==> config.mk <==
export PLATFORM = ihp-sg13g2
export DESIGN_NAME = bus_arbiter_2m_flat
export DESIGN_NICKNAME = d
export VERILOG_FILES = /design/src/rtl/bus_arbiter_2m_pkg.sv /design/src/rtl/bus_arbiter_2m_if.sv /design/src/rtl/bus_arbiter_2m_rr_arb2.sv /design/src/rtl/bus_arbiter_2m.sv /design/src/flat_wrapper.sv
export SDC_FILE = /design/constraint.sdc
export NUM_CORES = 1
export LEC_CHECK = 0
export BUFFER_PORTS_ARGS = -buffer_cell sg13g2_buf_2
export CAP_MARGIN = 20
export CORE_MARGIN = 20
export CORE_UTILIZATION = 38
export CTS_BUF_LIST = sg13g2_buf_4 sg13g2_buf_8
export DETAILED_ROUTE_END_ITERATION = 16
export PLACE_DENSITY = 0.95
export SYNTH_ARGS = -nofsm -noshare
export SYNTH_HDL_FRONTEND = slang
export SYNTH_HIERARCHICAL = 1
export SYNTH_SLANG_ARGS = --single-unit
==> constraint.sdc <==
create_clock -name clk -period 2.2 [get_ports clk]
set_input_delay 0.55 -clock clk [delete_from_list [all_inputs] [get_ports clk]]
set_output_delay 0.55 -clock clk [all_outputs]
set_load 0.01 [all_outputs]
==> src/rtl/bus_arbiter_2m_pkg.sv <==
// bus_arbiter_2m_pkg: shared FSM encoding, bus mode values and default widths
package bus_arbiter_2m_pkg;
  typedef enum logic {ST_IDLE = 1'b0, ST_BUSY = 1'b1} state_t;
  localparam logic MODE_READ = 1'b0;
  localparam logic MODE_WRITE = 1'b1;
  localparam int ADDR_W_DEF = 32;
  localparam int DATA_W_DEF = 32;
endpackage

==> src/rtl/bus_arbiter_2m_if.sv <==
// bus_arbiter_2m_if: two-master request side plus the single slave port of the arbiter
interface bus_arbiter_2m_if
  import bus_arbiter_2m_pkg::*;
#(
  parameter int ADDR_W = ADDR_W_DEF,
  parameter int DATA_W = DATA_W_DEF
);
  logic [2*ADDR_W-1:0] m_addr;
  logic [2*DATA_W-1:0] m_wdata;
  logic [1:0] m_mode;
  logic [1:0] m_valid;
  logic [1:0] m_rready;
  logic [1:0] m_wready;
  logic [1:0] m_rvalid;
  logic [DATA_W-1:0] m_rdata;
  logic [1:0] m_err;
  logic [ADDR_W-1:0] s_addr;
  logic [DATA_W-1:0] s_wdata;
  logic s_mode;
  logic s_valid;
  logic s_rready;
  logic s_wready;
  logic s_rvalid;
  logic [DATA_W-1:0] s_rdata;
  logic [1:0] gnt;
  modport slave (
    input m_addr, m_wdata, m_mode, m_valid, m_rready, s_wready, s_rvalid, s_rdata,
    output m_wready, m_rvalid, m_rdata, m_err, s_addr, s_wdata, s_mode, s_valid, s_rready, gnt
  );
  modport master (
    output m_addr, m_wdata, m_mode, m_valid, m_rready, s_wready, s_rvalid, s_rdata,
    input m_wready, m_rvalid, m_rdata, m_err, s_addr, s_wdata, s_mode, s_valid, s_rready, gnt
  );
endinterface

==> src/rtl/bus_arbiter_2m_rr_arb2.sv <==
// rr_arb2: two-input round-robin picker, ptr selects the winner only on contention
module rr_arb2 (
  input  logic [1:0] req,
  input  logic       ptr,
  output logic [1:0] gnt
);
  always_comb begin
    gnt = &req ? (ptr ? 2'b10 : 2'b01) : (req[0] ? 2'b01 : (req[1] ? 2'b10 : 2'b00));
  end
endmodule

==> src/rtl/bus_arbiter_2m.sv <==
// bus_arbiter_2m: whole-transaction round-robin arbiter of two masters onto one slave with timeout release
module bus_arbiter_2m
  import bus_arbiter_2m_pkg::*;
#(
  parameter int ADDR_W = ADDR_W_DEF,
  parameter int DATA_W = DATA_W_DEF,
  parameter int TMO_CYC = 255
) (
  input logic clk,
  input logic rst,
  bus_arbiter_2m_if.slave bus
);
  state_t state, state_nx;
  logic [1:0] pick, gnt_q, err_q;
  logic rr_ptr, g, busy, act, done, abort, tmo;
  logic [7:0] tmo_cnt;
  rr_arb2 u_rr (.req(bus.m_valid), .ptr(rr_ptr), .gnt(pick));
  assign g = gnt_q[1];
  assign busy = state == ST_BUSY;
  assign act = busy & ~rst;
  // done outranks abort, which outranks timeout, so a late completion never raises m_err
  assign done = busy & (bus.m_mode[g] == MODE_WRITE ? bus.m_valid[g] & bus.s_wready
                                                     : bus.s_rvalid & bus.m_rready[g]);
  assign abort = busy & ~bus.m_valid[g] & ~done;
  assign tmo = busy & ~done & ~abort & (tmo_cnt == 8'(TMO_CYC - 1));
  always_ff @(posedge clk) begin
    if (rst) state <= ST_IDLE;
    else state <= state_nx;
  end
  always_ff @(posedge clk) begin
    if (rst) begin
      gnt_q <= 2'b00;
      rr_ptr <= 1'b0;
      tmo_cnt <= 8'd0;
      err_q <= 2'b00;
    end else begin
      gnt_q <= state_nx == ST_BUSY ? (busy ? gnt_q : pick) : 2'b00;
      rr_ptr <= done | tmo ? ~g : rr_ptr;
      tmo_cnt <= busy && state_nx == ST_BUSY ? tmo_cnt + 8'd1 : 8'd0;
      err_q <= tmo ? gnt_q : 2'b00;
    end
  end
  always_comb begin
    state_nx = busy ? (done | abort | tmo ? ST_IDLE : ST_BUSY)
                    : (|bus.m_valid ? ST_BUSY : ST_IDLE);
  end
  always_comb begin
    bus.s_addr = act ? (g ? bus.m_addr[2*ADDR_W-1:ADDR_W] : bus.m_addr[ADDR_W-1:0]) : '0;
    bus.s_wdata = act ? (g ? bus.m_wdata[2*DATA_W-1:DATA_W] : bus.m_wdata[DATA_W-1:0]) : '0;
    bus.s_mode = act & bus.m_mode[g];
    bus.s_valid = act & bus.m_valid[g];
    bus.s_rready = act & bus.m_rready[g];
    bus.m_wready = act & bus.s_wready ? gnt_q : 2'b00;
    bus.m_rvalid = act & bus.s_rvalid ? gnt_q : 2'b00;
    bus.m_rdata = bus.s_rdata;
    bus.m_err = err_q;
    bus.gnt = gnt_q;
  end
endmodule

==> src/flat_wrapper.sv <==
// flat-port wrapper written by rule: the top's interface ports become plain ports
module bus_arbiter_2m_flat import bus_arbiter_2m_pkg::*;
#(
  parameter int ADDR_W = ADDR_W_DEF,
  parameter int DATA_W = DATA_W_DEF,
  parameter int TMO_CYC = 255
)
  (clk, rst, bus_m_addr, bus_m_wdata, bus_m_mode, bus_m_valid, bus_m_rready, bus_s_wready, bus_s_rvalid, bus_s_rdata, bus_m_wready, bus_m_rvalid, bus_m_rdata, bus_m_err, bus_s_addr, bus_s_wdata, bus_s_mode, bus_s_valid, bus_s_rready, bus_gnt);
  bus_arbiter_2m_if #(.ADDR_W(ADDR_W), .DATA_W(DATA_W)) bus_i ();
  input logic clk;
  input logic rst;
  input wire logic [$bits(bus_i.m_addr)-1:0] bus_m_addr;
  input wire logic [$bits(bus_i.m_wdata)-1:0] bus_m_wdata;
  input wire logic [$bits(bus_i.m_mode)-1:0] bus_m_mode;
  input wire logic [$bits(bus_i.m_valid)-1:0] bus_m_valid;
  input wire logic [$bits(bus_i.m_rready)-1:0] bus_m_rready;
  input wire logic [$bits(bus_i.s_wready)-1:0] bus_s_wready;
  input wire logic [$bits(bus_i.s_rvalid)-1:0] bus_s_rvalid;
  input wire logic [$bits(bus_i.s_rdata)-1:0] bus_s_rdata;
  output wire logic [$bits(bus_i.m_wready)-1:0] bus_m_wready;
  output wire logic [$bits(bus_i.m_rvalid)-1:0] bus_m_rvalid;
  output wire logic [$bits(bus_i.m_rdata)-1:0] bus_m_rdata;
  output wire logic [$bits(bus_i.m_err)-1:0] bus_m_err;
  output wire logic [$bits(bus_i.s_addr)-1:0] bus_s_addr;
  output wire logic [$bits(bus_i.s_wdata)-1:0] bus_s_wdata;
  output wire logic [$bits(bus_i.s_mode)-1:0] bus_s_mode;
  output wire logic [$bits(bus_i.s_valid)-1:0] bus_s_valid;
  output wire logic [$bits(bus_i.s_rready)-1:0] bus_s_rready;
  output wire logic [$bits(bus_i.gnt)-1:0] bus_gnt;
  assign bus_i.m_addr = bus_m_addr;
  assign bus_i.m_wdata = bus_m_wdata;
  assign bus_i.m_mode = bus_m_mode;
  assign bus_i.m_valid = bus_m_valid;
  assign bus_i.m_rready = bus_m_rready;
  assign bus_i.s_wready = bus_s_wready;
  assign bus_i.s_rvalid = bus_s_rvalid;
  assign bus_i.s_rdata = bus_s_rdata;
  assign bus_m_wready = bus_i.m_wready;
  assign bus_m_rvalid = bus_i.m_rvalid;
  assign bus_m_rdata = bus_i.m_rdata;
  assign bus_m_err = bus_i.m_err;
  assign bus_s_addr = bus_i.s_addr;
  assign bus_s_wdata = bus_i.s_wdata;
  assign bus_s_mode = bus_i.s_mode;
  assign bus_s_valid = bus_i.s_valid;
  assign bus_s_rready = bus_i.s_rready;
  assign bus_gnt = bus_i.gnt;
  bus_arbiter_2m #(.ADDR_W(ADDR_W), .DATA_W(DATA_W), .TMO_CYC(TMO_CYC)) u_core (.clk(clk), .rst(rst), .bus(bus_i));
endmodule
Yosys cells after proc, flatten, opt, wreduce, memory -nomap -nowiden
Cells that the tools add are included.
Widths: inputs -> output; s select.

word-level totals
  output and inout port bits = 107
  bits in registers = 14
  logic and storage cells = 59

operators by class
  eq/ne operators = 1
  bitwise operators = 25
  add/subtract/negate cells = 1
  order comparisons = 1
  multiplexer cells = 20
  reductions and logical operators = 6

operators with widths
  kind                 count
  $mux 32              4
  $and 1x1->1          14
  $mux 2               6
  $mux 1               10
  $add 8x1->8 const B  1
  $eq 8x8->1 const B   1
  $not 1->1            8
  $reduce_or 2->1      4
  $or 1x1->1           3
  $lt 1x2->1 const B   1
  $reduce_and 2->1     1
  $logic_and 1x1->1    1

Longest topological paths before layout
Gate-level depths: netlist of run 1.

  word-level depth = 16
  mapped depth = 6
  gate-level depth less buffers = 5

Cells and area by module
The synthesis of run 1 kept the hierarchy.

by module, submodules not included
  module          seq. area each (um2)  area each (um2)  times used  cells an instance
  bus_arbiter_2m  685.8                 3,275.0          1           330
  rr_arb2         0.0                   32.7             1           4

Worst setup path before layout of run 1
OpenSTA, ideal clock, no wires.

  kind = input port to output port
  from = input port rst
  to = output port bus_m_wready[0]
  data required time = 1,650 ps
  slack = 646 ps
  stages = 4
  buffers on the path = 2
  arrival time = 1,004 ps
  cell sequence = nand2b_1 buf_1 buf_1 nor3_1

between the ends
  cells in the longest elaborated chain, start to end = 4

ends and longest elaborated chain
  what             RTL line              source
  start, declared  flat_wrapper.sv:11    input logic rst;
  $not 1->1        bus_arbiter_2m.sv:20  assign act = busy & ~rst;
  $and 1x1->1      bus_arbiter_2m.sv:20
  $and 1x1->1      bus_arbiter_2m.sv:53  bus.m_wready = act & bus.s_wready ? gnt_q : 2'b00;
  $mux 2           bus_arbiter_2m.sv:53
  end, declared    flat_wrapper.sv:20    output wire logic [$bits(bus_i.m_wready)-1:0] bus_m_wready;

No other way between the ends.

Final worst setup path of run 1
  from = input port rst
  to = output port bus_s_wdata[17]

between the ends
  cells in the longest elaborated chain, start to end = 3

ends and longest elaborated chain
  what           RTL line              source
  $not 1->1      bus_arbiter_2m.sv:20
  $and 1x1->1    bus_arbiter_2m.sv:20
  $mux 32        bus_arbiter_2m.sv:49  bus.s_wdata = act ? (g ? bus.m_wdata[2*DATA_W-1:DATA_W] : bus.m_wdata[DATA_W-1:0]) : '0;
  end, declared  flat_wrapper.sv:25    output wire logic [$bits(bus_i.s_wdata)-1:0] bus_s_wdata;

No other way between the ends.

==> qor.txt, run 1 <==
Critical Path Sink -> bus_s_wdata[17]
Reg clk slew, reported paths -> 0.05 ns
wire per inst -> 25.6 um
setup violators final -> 0
layout cell share with drive strength beyond 1 -> 39.8%
Mean Syn Cell Area -> 9.90 um^2
number of diodes -> 0
postcts setup bufs -> 0
Port Buf Inserts -> 212
largest net degree at the start of global routing -> 9
Final Cycle Share -> 87.3%
min cycle time layout -> 1.92 ns
IO Count -> 277
RSZ-0062 raised after global routing -> no
register bit total from synthesis -> 14
vias in the first global route -> 2,732
area grow syn2layout -> 56.7%
H-Tree Depth -> 1
DR pass1 iterations -> 5
DRC errors left -> 0
critical path arrival -> 1.37 ns
sequential area share after synthesis -> 20.7%
gpl congestion -> 0.631
worst slew pin tran -> 0.390 ns
Cells after Synth -> 334
CTS Sinks -> 14
Global Route Usage Sum -> 10.2%
setup ws final -> 0.279 ns
post-synth cell types -> 25
status -> complete, no violations
Post-Route Setup TNS -> 0 ns
Worst slew margin -> 84.4%
GRT overflow -> 0
mapped cell area -> 3310 um^2
synth warn -> 5
Die Wd -> 133 um
Reg2Reg Depth -> 7
WS Path Type -> in2out
top_reg_cell synth -> dfrbpq_1
CP max FO -> 8
most frequent cells in the layout -> 212 x buf_2, 136 x nand2_1, 68 x a21oi_1, 34 x buf_1
global-route wire length before repair -> 19,800 um
die area -> 17,800 um^2
reg2reg start -> u_core/bus.gnt[1]
CP Launch Type -> primary input
Fin Clk Skew -> 0.000481 ns
hpwl dp -> 12,400 um
crit path from -> rst
vias -> 2,856
top achievable clock speed -> 521 MHz
Final nets -> 712
Hold Crit Depth -> 2
top layer in use -> Metal4
post-CTS sizing -> 0
Final Hold Vio Count -> 0
Post-DRT Antenna Nets -> 0
Pins Over Slew Limit -> 0
pre-CTS setup slack -> 0.293 ns
R2R setup slack -> 0.56 ns
Core Area -> 8100 um^2
Crit path required time -> 1.65 ns
PD cells -> 137 nW/um^2
initial antenna violation count -> 0
wl on Metal2 -> 6800 um
HP Class -> reg2reg
most common cell after layout, fill and taps aside -> buf_2
crit end category -> output pin
via density per instance -> 5.29
hold slack -> 0.327 ns
FP Rows -> 23
Initial Utilization -> 40.9%
max-fanout violation count -> 0
Metal3 wire len -> 6380 um
root buf cell -> buf_4
DR iter-0 viols -> 151
r2r endpoint -> u_core/tmo_cnt[7]
n_taps -> 0
cts hold-fix bufs -> 0
Num CTS Buffers -> 3
total of fill cells in the finished design -> 456
worst skew pair latency -> 0.17 ns
DR WL Metal4 -> 654 um
CTS tree -> done
clk buf depth -> 2
Total Wirelength -> 13,800 um
MaxCap Viol Count -> 0
Lkg Pwr -> 0.213 uW
Max IR drop VDD -> 2.92 mV
die height -> 133 um
[registers in the layout, indices dropped and copies added (netlist names)]
name / cells
u_core/bus.gnt: 2
u_core/tmo_cnt: 8
u_core/rr_ptr: 1
u_core/bus.m_err: 2
u_core/busy: 1
[routing by layer]
metal   global-route usage [%]  vias up
Metal4                   0.214        0
Metal1                       -     1452
Metal5                       0        -
Metal2                    25.7     1298
Metal3                    16.0      106
[cells in the mapped netlist (4+ instances only)]
| master | number | area, um^2 |
|---|---|---|
| nand2_1 | 136 | 987 |
| a21oi_1 | 68 | 617 |
| buf_1 | 52 | 377 |
| dfrbpq_1 | 14 | 686 |
| nor2_1 | 10 | 72.6 |
| inv_1 | 6 | 32.7 |
| nor3_1 | 6 | 54.4 |
| and2_1 | 5 | 45.4 |
| nor2b_1 | 5 | 45.4 |
| nand3_1 | 4 | 36.3 |
| xnor2_1 | 4 | 58.1 |
[kinds of logic after synthesis]
group | synth area share (%)
and+or+nand+nor | 41.4
AOI/OAI and AO/OA | 19.9
buffers and inverters | 14.1
DFF | 20.7
xor gates and xnor gates | 3.07
muxes | 0.549
other | 0.219
[how the worst min path moves through the flow]
stage,from,to,slack [ns]
global placement,u_core/rr_ptr,u_core/rr_ptr,0.30
CTS,u_core/rr_ptr,u_core/rr_ptr,0.33
detailed placement,u_core/rr_ptr,u_core/rr_ptr,0.32
global route,u_core/bus.gnt[0],u_core/bus.m_err[0],0.36
floorplan,u_core/rr_ptr,u_core/rr_ptr,0.28
finish,u_core/tmo_cnt[6],u_core/tmo_cnt[6],0.33
[cell type report]
cell class                 instances  area [um^2]  share of cell area [%]
sequential                        14          686                    13.2
clock buffer                       3         43.5                   0.840
timing repair buffer             246         2170                    41.9
inverter                           6         32.7                   0.630
tie                               14          102                    1.96
multi-input combinational        257         2150                    41.5
[stage by stage]
stage	total power [uW]	instance area, um^2	utilization [%]	instances
after floorplan	479	3400	-	347
after global placement	604	5140	63.5	537
after detailed placement	612	5140	63.5	537
after CTS	712	5180	64.0	540
after global routing	747	5180	64.0	540
final	710	5180	64.0	540
[critical path, cell delays in order]
cell and delay [ns]:
buf_2 0.07, nand2b_1 0.17, buf_1 0.18, buf_1 0.18, a21oi_1 0.11, buf_2 0.11
[where the power goes]
part           internal (uW)  switching (uW)  total, uW
registers                350            4.37        355
logic                    127             128        255
clock network           50.3            49.8        100
total                    528             182        710
No activity file was read; power rests on OpenSTA's default activity.
==> run 2: changes to the inputs <==
--- a/config.mk
+++ b/config.mk
@@ -8,11 +8,11 @@
 export BUFFER_PORTS_ARGS = -buffer_cell sg13g2_buf_2
 export CAP_MARGIN = 20
 export CORE_MARGIN = 20
-export CORE_UTILIZATION = 38
+export CORE_UTILIZATION = 39
 export CTS_BUF_LIST = sg13g2_buf_4 sg13g2_buf_8
 export DETAILED_ROUTE_END_ITERATION = 16
 export PLACE_DENSITY = 0.95
+export SLEW_MARGIN = 10
 export SYNTH_ARGS = -nofsm -noshare
 export SYNTH_HDL_FRONTEND = slang
-export SYNTH_HIERARCHICAL = 1
 export SYNTH_SLANG_ARGS = --single-unit
==> run 2 against run 1 <==
Net effect: global-route usage increased by 0.13 points; critical path depth unchanged; non-clock buffer count up 4; sequential power about the same; flip-flop and latch count unchanged; sequential share of layout area decreased by 0.50 points.
==> qor.txt, run 2 <==
critical path depth in cells -> 6 (unchanged)
Cells after Synth -> 336 (+0.60%)
most frequent cell after synthesis -> nand2_1
CP max FO -> 8 (unchanged)
vias in the first global route -> 2,672 (-2.2%)
die area -> 18,000 um^2 (+1.2%)
Total Wirelength -> 14,200 um (+2.6%)
top_reg_cell synth -> dfrbpq_1
Post-DRT Antenna Nets -> 0 (unchanged)
die height -> 134 um (+0.62%)
synth top area cells -> dfrbpq_1 20%, a21oi_1 18%, nand2b_1 18%, nand2_1 15%, buf_1 11%
sequential group share of total power -> 50.0% (about the same)
wire per inst -> 26.0 um (+1.3%)
HP Class -> reg2reg
n_taps -> 0 (unchanged)
GRT overflow -> 0 (unchanged)
max reg flops -> 8 (unchanged)
largest net degree at the start of global routing -> 9 (unchanged)
hpwl dp -> 12,900 um (+4.1%)
slowest cell delay on critical path -> 0.19 ns (about the same)
Bufs and invs on worst path -> 4 (unchanged)
Post-Route Setup TNS -> 0 ns (unchanged)
global-route wire length before repair -> 20,100 um (+1.3%)
Pins Over Slew Limit -> 0 (unchanged)
CP Launch Type -> primary input
Core Area -> 8490 um^2 (+4.9%)
Metal3 wire len -> 5920 um (-7.2%)
top achievable clock speed -> 533 MHz (+2.4%)
sequential area share after synthesis -> 19.9% (-0.88 points)
CP max stage cell -> nand2b_1
PD cells -> 131 nW/um^2 (-4.0%)
Crit path required time -> 1.65 ns (about the same)
post-synth cell types -> 25 (unchanged)
Mean Syn Cell Area -> 10.3 um^2 (+3.8%)
max-fanout violation count -> 0 (unchanged)
FP Rows -> 24 (+4.3%)
R2R setup slack -> 0.88 ns (+0.32 ns)
root buf cell -> buf_4
layout cell share with drive strength beyond 1 -> 40.2% (+0.40 points)
setup violators final -> 0 (unchanged)
IO Count -> 277 (unchanged)
CTS Sinks -> 14 (unchanged)
Finished Layout Cells -> 547 (+1.3%)
clk buf depth -> 2 (unchanged)
via density per instance -> 5.21 (-1.4%)
Initial Utilization -> 40.7% (-0.17 points)
Placed Cells -> 544 (+1.3%)
WS Path Type -> in2out
most frequent cells in the layout -> 213 x buf_2, 70 x nand2_1, 69 x a21oi_1, 67 x nand2b_1, 36 x buf_1
area grow syn2layout -> 55.9%
most common cell after layout, fill and taps aside -> buf_2
wl on Metal2 -> 7610 um (+12%)
Reg2Reg Depth -> 7 (unchanged)
Top reg by flops -> u_core.tmo_cnt
Max IR drop VDD -> 1.98 mV (-32%)
Worst slew margin -> 93.0% (+8.6 points)
status -> complete, no violations
gpl congestion -> 0.621 (-1.7%)
cts hold-fix bufs -> 0 (unchanged)
initial antenna violation count -> 0 (unchanged)
Fin Clk Skew -> 0.00519 ns (+0.00471 ns)
number of diodes -> 0 (unchanged)
postcts setup bufs -> 0 (unchanged)
Final nets -> 719 (+0.98%)
Switching Share -> 24.3% (-1.4 points)
synth warn -> 1 (-4)
worst slew pin tran -> 0.175 ns (-0.215 ns)
DRC errors left -> 0 (unchanged)
Net Sw Power -> 172 uW (-5.6%)
Reg clk slew, reported paths -> 0.04 ns (about the same)
Final Hold Vio Count -> 0 (unchanged)
vias -> 2,852 (-0.14%)
DR WL Metal4 -> 670 um (+2.4%)
Synth top cells by count -> 70 x nand2_1, 69 x a21oi_1, 67 x nand2b_1
Hold Crit Depth -> 1 (-1)
post-CTS sizing -> 0 (unchanged)
mapped cell area -> 3450 um^2 (+4.4%)
crit-path cells -> buf_2, nand2b_1, buf_4, buf_1, a21oi_1, buf_2
DR iter-0 viols -> 171 (+13%)
register bit total from synthesis -> 14 (unchanged)
CP dominant cell by count -> buf_2
Comb pwr share -> 36.1% (+0.2 points)
DR pass1 iterations -> 4 (-1)
Global Route Usage Sum -> 10.3% (+0.13 points)
min cycle time layout -> 1.88 ns (-0.0456 ns)
Synth area leader -> dfrbpq_1
Final Cycle Share -> 85.2% (-2.1 points)
Clock Power Share -> 13.9% (-0.2 points)
H-Tree Depth -> 1 (unchanged)
RSZ-0062 raised after global routing -> no
Lkg Pwr -> 0.226 uW (+5.8%)
Num CTS Buffers -> 3 (unchanged)
critical path arrival -> 1.33 ns (-0.04 ns)
MaxCap Viol Count -> 0 (unchanged)
CTS tree -> done
worst skew pair latency -> 0.17 ns (about the same)
Port Buf Inserts -> 212 (unchanged)
Int Power -> 536 uW (+1.6%)
Die Wd -> 134 um (+0.62%)
crit end category -> output pin
critical path's top delay family -> buffers and inverters
top cell type's share of synthesized area -> 19.9% (-10 points)
-- run 2: stage by stage --
step / setup WS, ns / hold WS (ns) / cell area, um^2 / util (%) / total power, uW
floorplan: 0.614 / 0.266 / 3550 / - / 481
global placement: 0.368 / 0.283 / 5340 / 62.9 / 601
detailed placement: 0.316 / 0.305 / 5340 / 62.9 / 610
CTS: 0.314 / 0.318 / 5390 / 63.4 / 708
global route: 0.238 / 0.344 / 5390 / 63.4 / 741
finish: 0.325 / 0.316 / 5390 / 63.4 / 708
-- run 2: kinds of logic after synthesis --
logic type	Yosys count	synth area share, %
flip-flops	14	19.9
buffers and inverters	59	12.7
AND/OR/NAND/NOR	180	44.2
XOR/XNOR	7	2.94
AO/OA/AOI/OAI	74	19.6
multiplexers	1	0.578
other	1	0.210
-- run 2: layer usage --
metal,part of all wire (%),global-route usage (%)
Metal4,4.7,0.133
Metal2,54,28.4
Metal5,0,0
Metal3,42,14.5
-- run 2: cell type report --
type,instances,area (um^2)
tie,14,102
sequential,14,686
inverter,4,21.8
clock buffer,3,43.5
fill,493,3110
timing repair buffer,250,2210
multi-input combinational,262,2320
-- run 2: worst register-to-register path, stage delays in order, from the launching register on --
cell and delay, ns:
dfrbpq_1 0.24, buf_1 0.17, buf_1 0.14, nor2b_1 0.05
a22oi_1 0.15, nand3_1 0.14, nand2b_2 0.20, nor2_1 0.09
-- run 2: power by group through the flow --
| stage | registers, uW | logic [uW] | clock network, uW |
|---|---|---|---|
| 6_report | 354 | 256 | 98.6 |
| 5_1_grt | 354 | 277 | 110 |
| 4_1_cts | 353 | 253 | 102 |
| 3_5_place_dp | 358 | 252 | 0 |
| 3_3_place_gp | 358 | 243 | 0 |
| 2_1_floorplan | 357 | 124 | 0 |
-- run 2: path summary, 6_finish.rpt --
kind                      from                 to
min          u_core.tmo_cnt[0]  u_core.tmo_cnt[0]
max                        rst     bus_s_addr[21]
min reg2reg  u_core.tmo_cnt[0]  u_core.tmo_cnt[0]
max reg2reg  u_core.bus.gnt[1]  u_core.tmo_cnt[0]
==> run 3: changes to the inputs <==
--- a/config.mk
+++ b/config.mk
@@ -8,10 +8,10 @@
 export BUFFER_PORTS_ARGS = -buffer_cell sg13g2_buf_2
 export CAP_MARGIN = 20
 export CORE_MARGIN = 20
-export CORE_UTILIZATION = 39
+export CORE_UTILIZATION = 36
 export CTS_BUF_LIST = sg13g2_buf_4 sg13g2_buf_8
 export DETAILED_ROUTE_END_ITERATION = 16
-export PLACE_DENSITY = 0.95
+export PLACE_DENSITY = 0.94
 export SLEW_MARGIN = 10
 export SYNTH_ARGS = -nofsm -noshare
 export SYNTH_HDL_FRONTEND = slang
==> constraint.sdc (replaced) <==
create_clock -name clk -period 1.77 [get_ports clk]
set_input_delay 0.4425 -clock clk [delete_from_list [all_inputs] [get_ports clk]]
set_output_delay 0.4425 -clock clk [all_outputs]
set_load 0.01 [all_outputs]
==> run 3 against run 2 <==
Net effect: register-to-register slack got worse by 0.33 ns; clock skew decreased by 0.0039 ns; flip-flop and latch count unchanged; combinational power increased by 23%; clock-buffer cell count unchanged; critical path type is now reg2out.
==> qor.txt, run 3 (synthesis gave the netlist of run 2 again) <==
Port Buf Inserts -> 212 (unchanged)
Reg2Reg Depth -> 7 (unchanged)
worst skew pair latency -> 0.17 ns (about the same)
PD cells -> 162 nW/um^2 (+24%)
Post-Route Setup TNS -> 0 ns (unchanged)
cts hold-fix bufs -> 0 (unchanged)
status -> complete, no violations
Multi-input gate area -> 2320 um^2 (unchanged)
most frequent cells in the layout -> 214 x buf_2, 70 x nand2_1, 69 x a21oi_1, 67 x nand2b_1, 35 x buf_1
HP Class -> reg2reg
crit-path cells -> buf_1, buf_1, buf_1, nand2_1, a21oi_1, buf_2
MaxCap Viol Count -> 0 (unchanged)
Bufs and invs on worst path -> 4 (unchanged)
via density per instance -> 5.13 (-1.6%)
n_taps -> 0 (unchanged)
critical path arrival -> 1.17 ns (-0.16 ns)
WS Path Type -> reg2out
max reg flops -> 8 (unchanged)
root buf cell -> buf_4
Top reg by flops -> u_core.tmo_cnt
CTS tree -> done
DR pass1 iterations -> 4 (unchanged)
Final Cycle Share -> 91.1%
r2r endpoint -> u_core.tmo_cnt[5]
area grow syn2layout -> 56.2%
RSZ-0062 raised after global routing -> no
Die Wd -> 138 um (+2.9%)
CP dominant cell by count -> buf_1
FP Rows -> 25 (+4.2%)
Max IR drop VDD -> 1.77 mV (-11%)
DR iter-0 viols -> 101 (-41%)
clk buf depth -> 2 (unchanged)
vias -> 2,807 (-1.6%)
min cycle time layout -> 1.61 ns
largest net degree at the start of global routing -> 9 (unchanged)
Critical Path Sink -> bus_s_wdata[22]
Post-DRT Antenna Nets -> 0 (unchanged)
setup violators final -> 0 (unchanged)
Total Wirelength -> 13,800 um (-2.7%)
Crit path required time -> 1.33 ns (-0.32 ns)
Lkg Pwr -> 0.272 uW (+21%)
slowest cell delay on critical path -> 0.28 ns (+0.09 ns)
Initial Utilization -> 37.5% (-3.2 points)
total of fill cells in the finished design -> 534 (+8.3%)
post-CTS sizing -> 0 (unchanged)
GRT overflow -> 0 (unchanged)
gpl congestion -> 0.654 (+5.4%)
reg2reg start -> u_core.bus.gnt[1]
crit path from -> u_core.bus.gnt[1]
crit end category -> output pin
vias in the first global route -> 2,606 (-2.5%)
IO Count -> 277 (unchanged)
Final nets -> 719 (unchanged)
wire per inst -> 25.2 um (-2.7%)
worst slew pin tran -> 0.171 ns (-0.00394 ns)
CP Launch Type -> flip-flop
critical path depth in cells -> 6 (unchanged)
layout cell share with drive strength beyond 1 -> 40.4% (+0.18 points)
CTS Sinks -> 14 (unchanged)
DRC errors left -> 0 (unchanged)
Core Area -> 9210 um^2 (+8.4%)
number of diodes -> 0 (unchanged)
Seq. cell area -> 686 um^2 (unchanged)
global-route wire length before repair -> 19,400 um (-3.3%)
max-fanout violation count -> 0 (unchanged)
initial antenna violation count -> 0 (unchanged)
Global Route Usage Sum -> 9.16% (-1.1 points)
die height -> 138 um (+2.9%)
R2R setup slack -> 0.55 ns (-0.33 ns)
hpwl dp -> 12,500 um (-2.9%)
CP max stage cell -> dfrbpq_1
Final Util -> 58.6% (-4.8 points)
Fin Clk Skew -> 0.00128 ns (-0.00391 ns)
critical path's top delay family -> buffers and inverters
Reg clk slew, reported paths -> 0.05 ns (about the same)
Pins Over Slew Limit -> 0 (unchanged)
Final Hold Vio Count -> 0 (unchanged)
Worst slew margin -> 93.2% (+0.16 points)
H-Tree Depth -> 1 (unchanged)
most common cell after layout, fill and taps aside -> buf_2
postcts setup bufs -> 0 (unchanged)
Num CTS Buffers -> 3 (unchanged)
top achievable clock speed -> 620 MHz
CP max FO -> 8 (unchanged)
die area -> 19,000 um^2 (+5.8%)
run 3: cell types whose count changed in the layout (fill, tap and decap cells not counted):
cell,previous run,this run
buf_1,36,35
buf_2,213,214
buf_4,4,3
buf_8,0,1
run 3: through the flow:
step           std cells  power, uW  area [um^2]  hold WS, ns  worst slack (ns)
4_1_cts              547        880         5400        0.303             0.135
2_1_floorplan        349        598         3550        0.266             0.399
5_1_grt              547        917         5400        0.325            0.0186
6_report             547        877         5400        0.297             0.157
3_5_place_dp         544        758         5350        0.287             0.170
3_3_place_gp         544        746         5350        0.287             0.202
run 3: power by group:
part	total (uW)	switching [uW]	internal (uW)
Combinational	315	145	170
Sequential	440	5.85	434
Clock	122	59.0	62.5
Total	877	210	667
run 3: layout make-up:
type / instances / share of cell area (%)
clock buffers: 3 / 0.807
inverters: 4 / 0.403
multi-input cells: 262 / 43.1
flip-flops and latches: 14 / 12.7
tie cells: 14 / 1.88
repair buffers: 250 / 41.1
run 3: worst min path at each step:
stage,from,end,cells past startpoint
final,u_core.tmo_cnt[0],u_core.tmo_cnt[0],1
after global routing,u_core.tmo_cnt[0],u_core.tmo_cnt[0],1
after CTS,u_core.tmo_cnt[0],u_core.tmo_cnt[0],1
after detailed placement,u_core.tmo_cnt[0],u_core.tmo_cnt[0],1
after global placement,u_core.tmo_cnt[0],u_core.tmo_cnt[0],1
after floorplan,u_core.tmo_cnt[0],u_core.tmo_cnt[0],1
run 3: worst reg2reg max path, stage by stage (launching register included):
cell	delay, ns
dfrbpq_1	0.26
buf_8	0.12
buf_1	0.09
and2_1	0.08
a22oi_1	0.13
nand3_1	0.12
nand2b_2	0.20
nor2_1	0.09
run 3: routing by layer:
metal   global-route usage, %  vias up  routed length, um
Metal5                      0        -                  0
Metal4                  0.122        0                397
Metal2                   22.8     1250               6950
Metal3                   14.7       85               6460
Metal1                      -     1472                  -
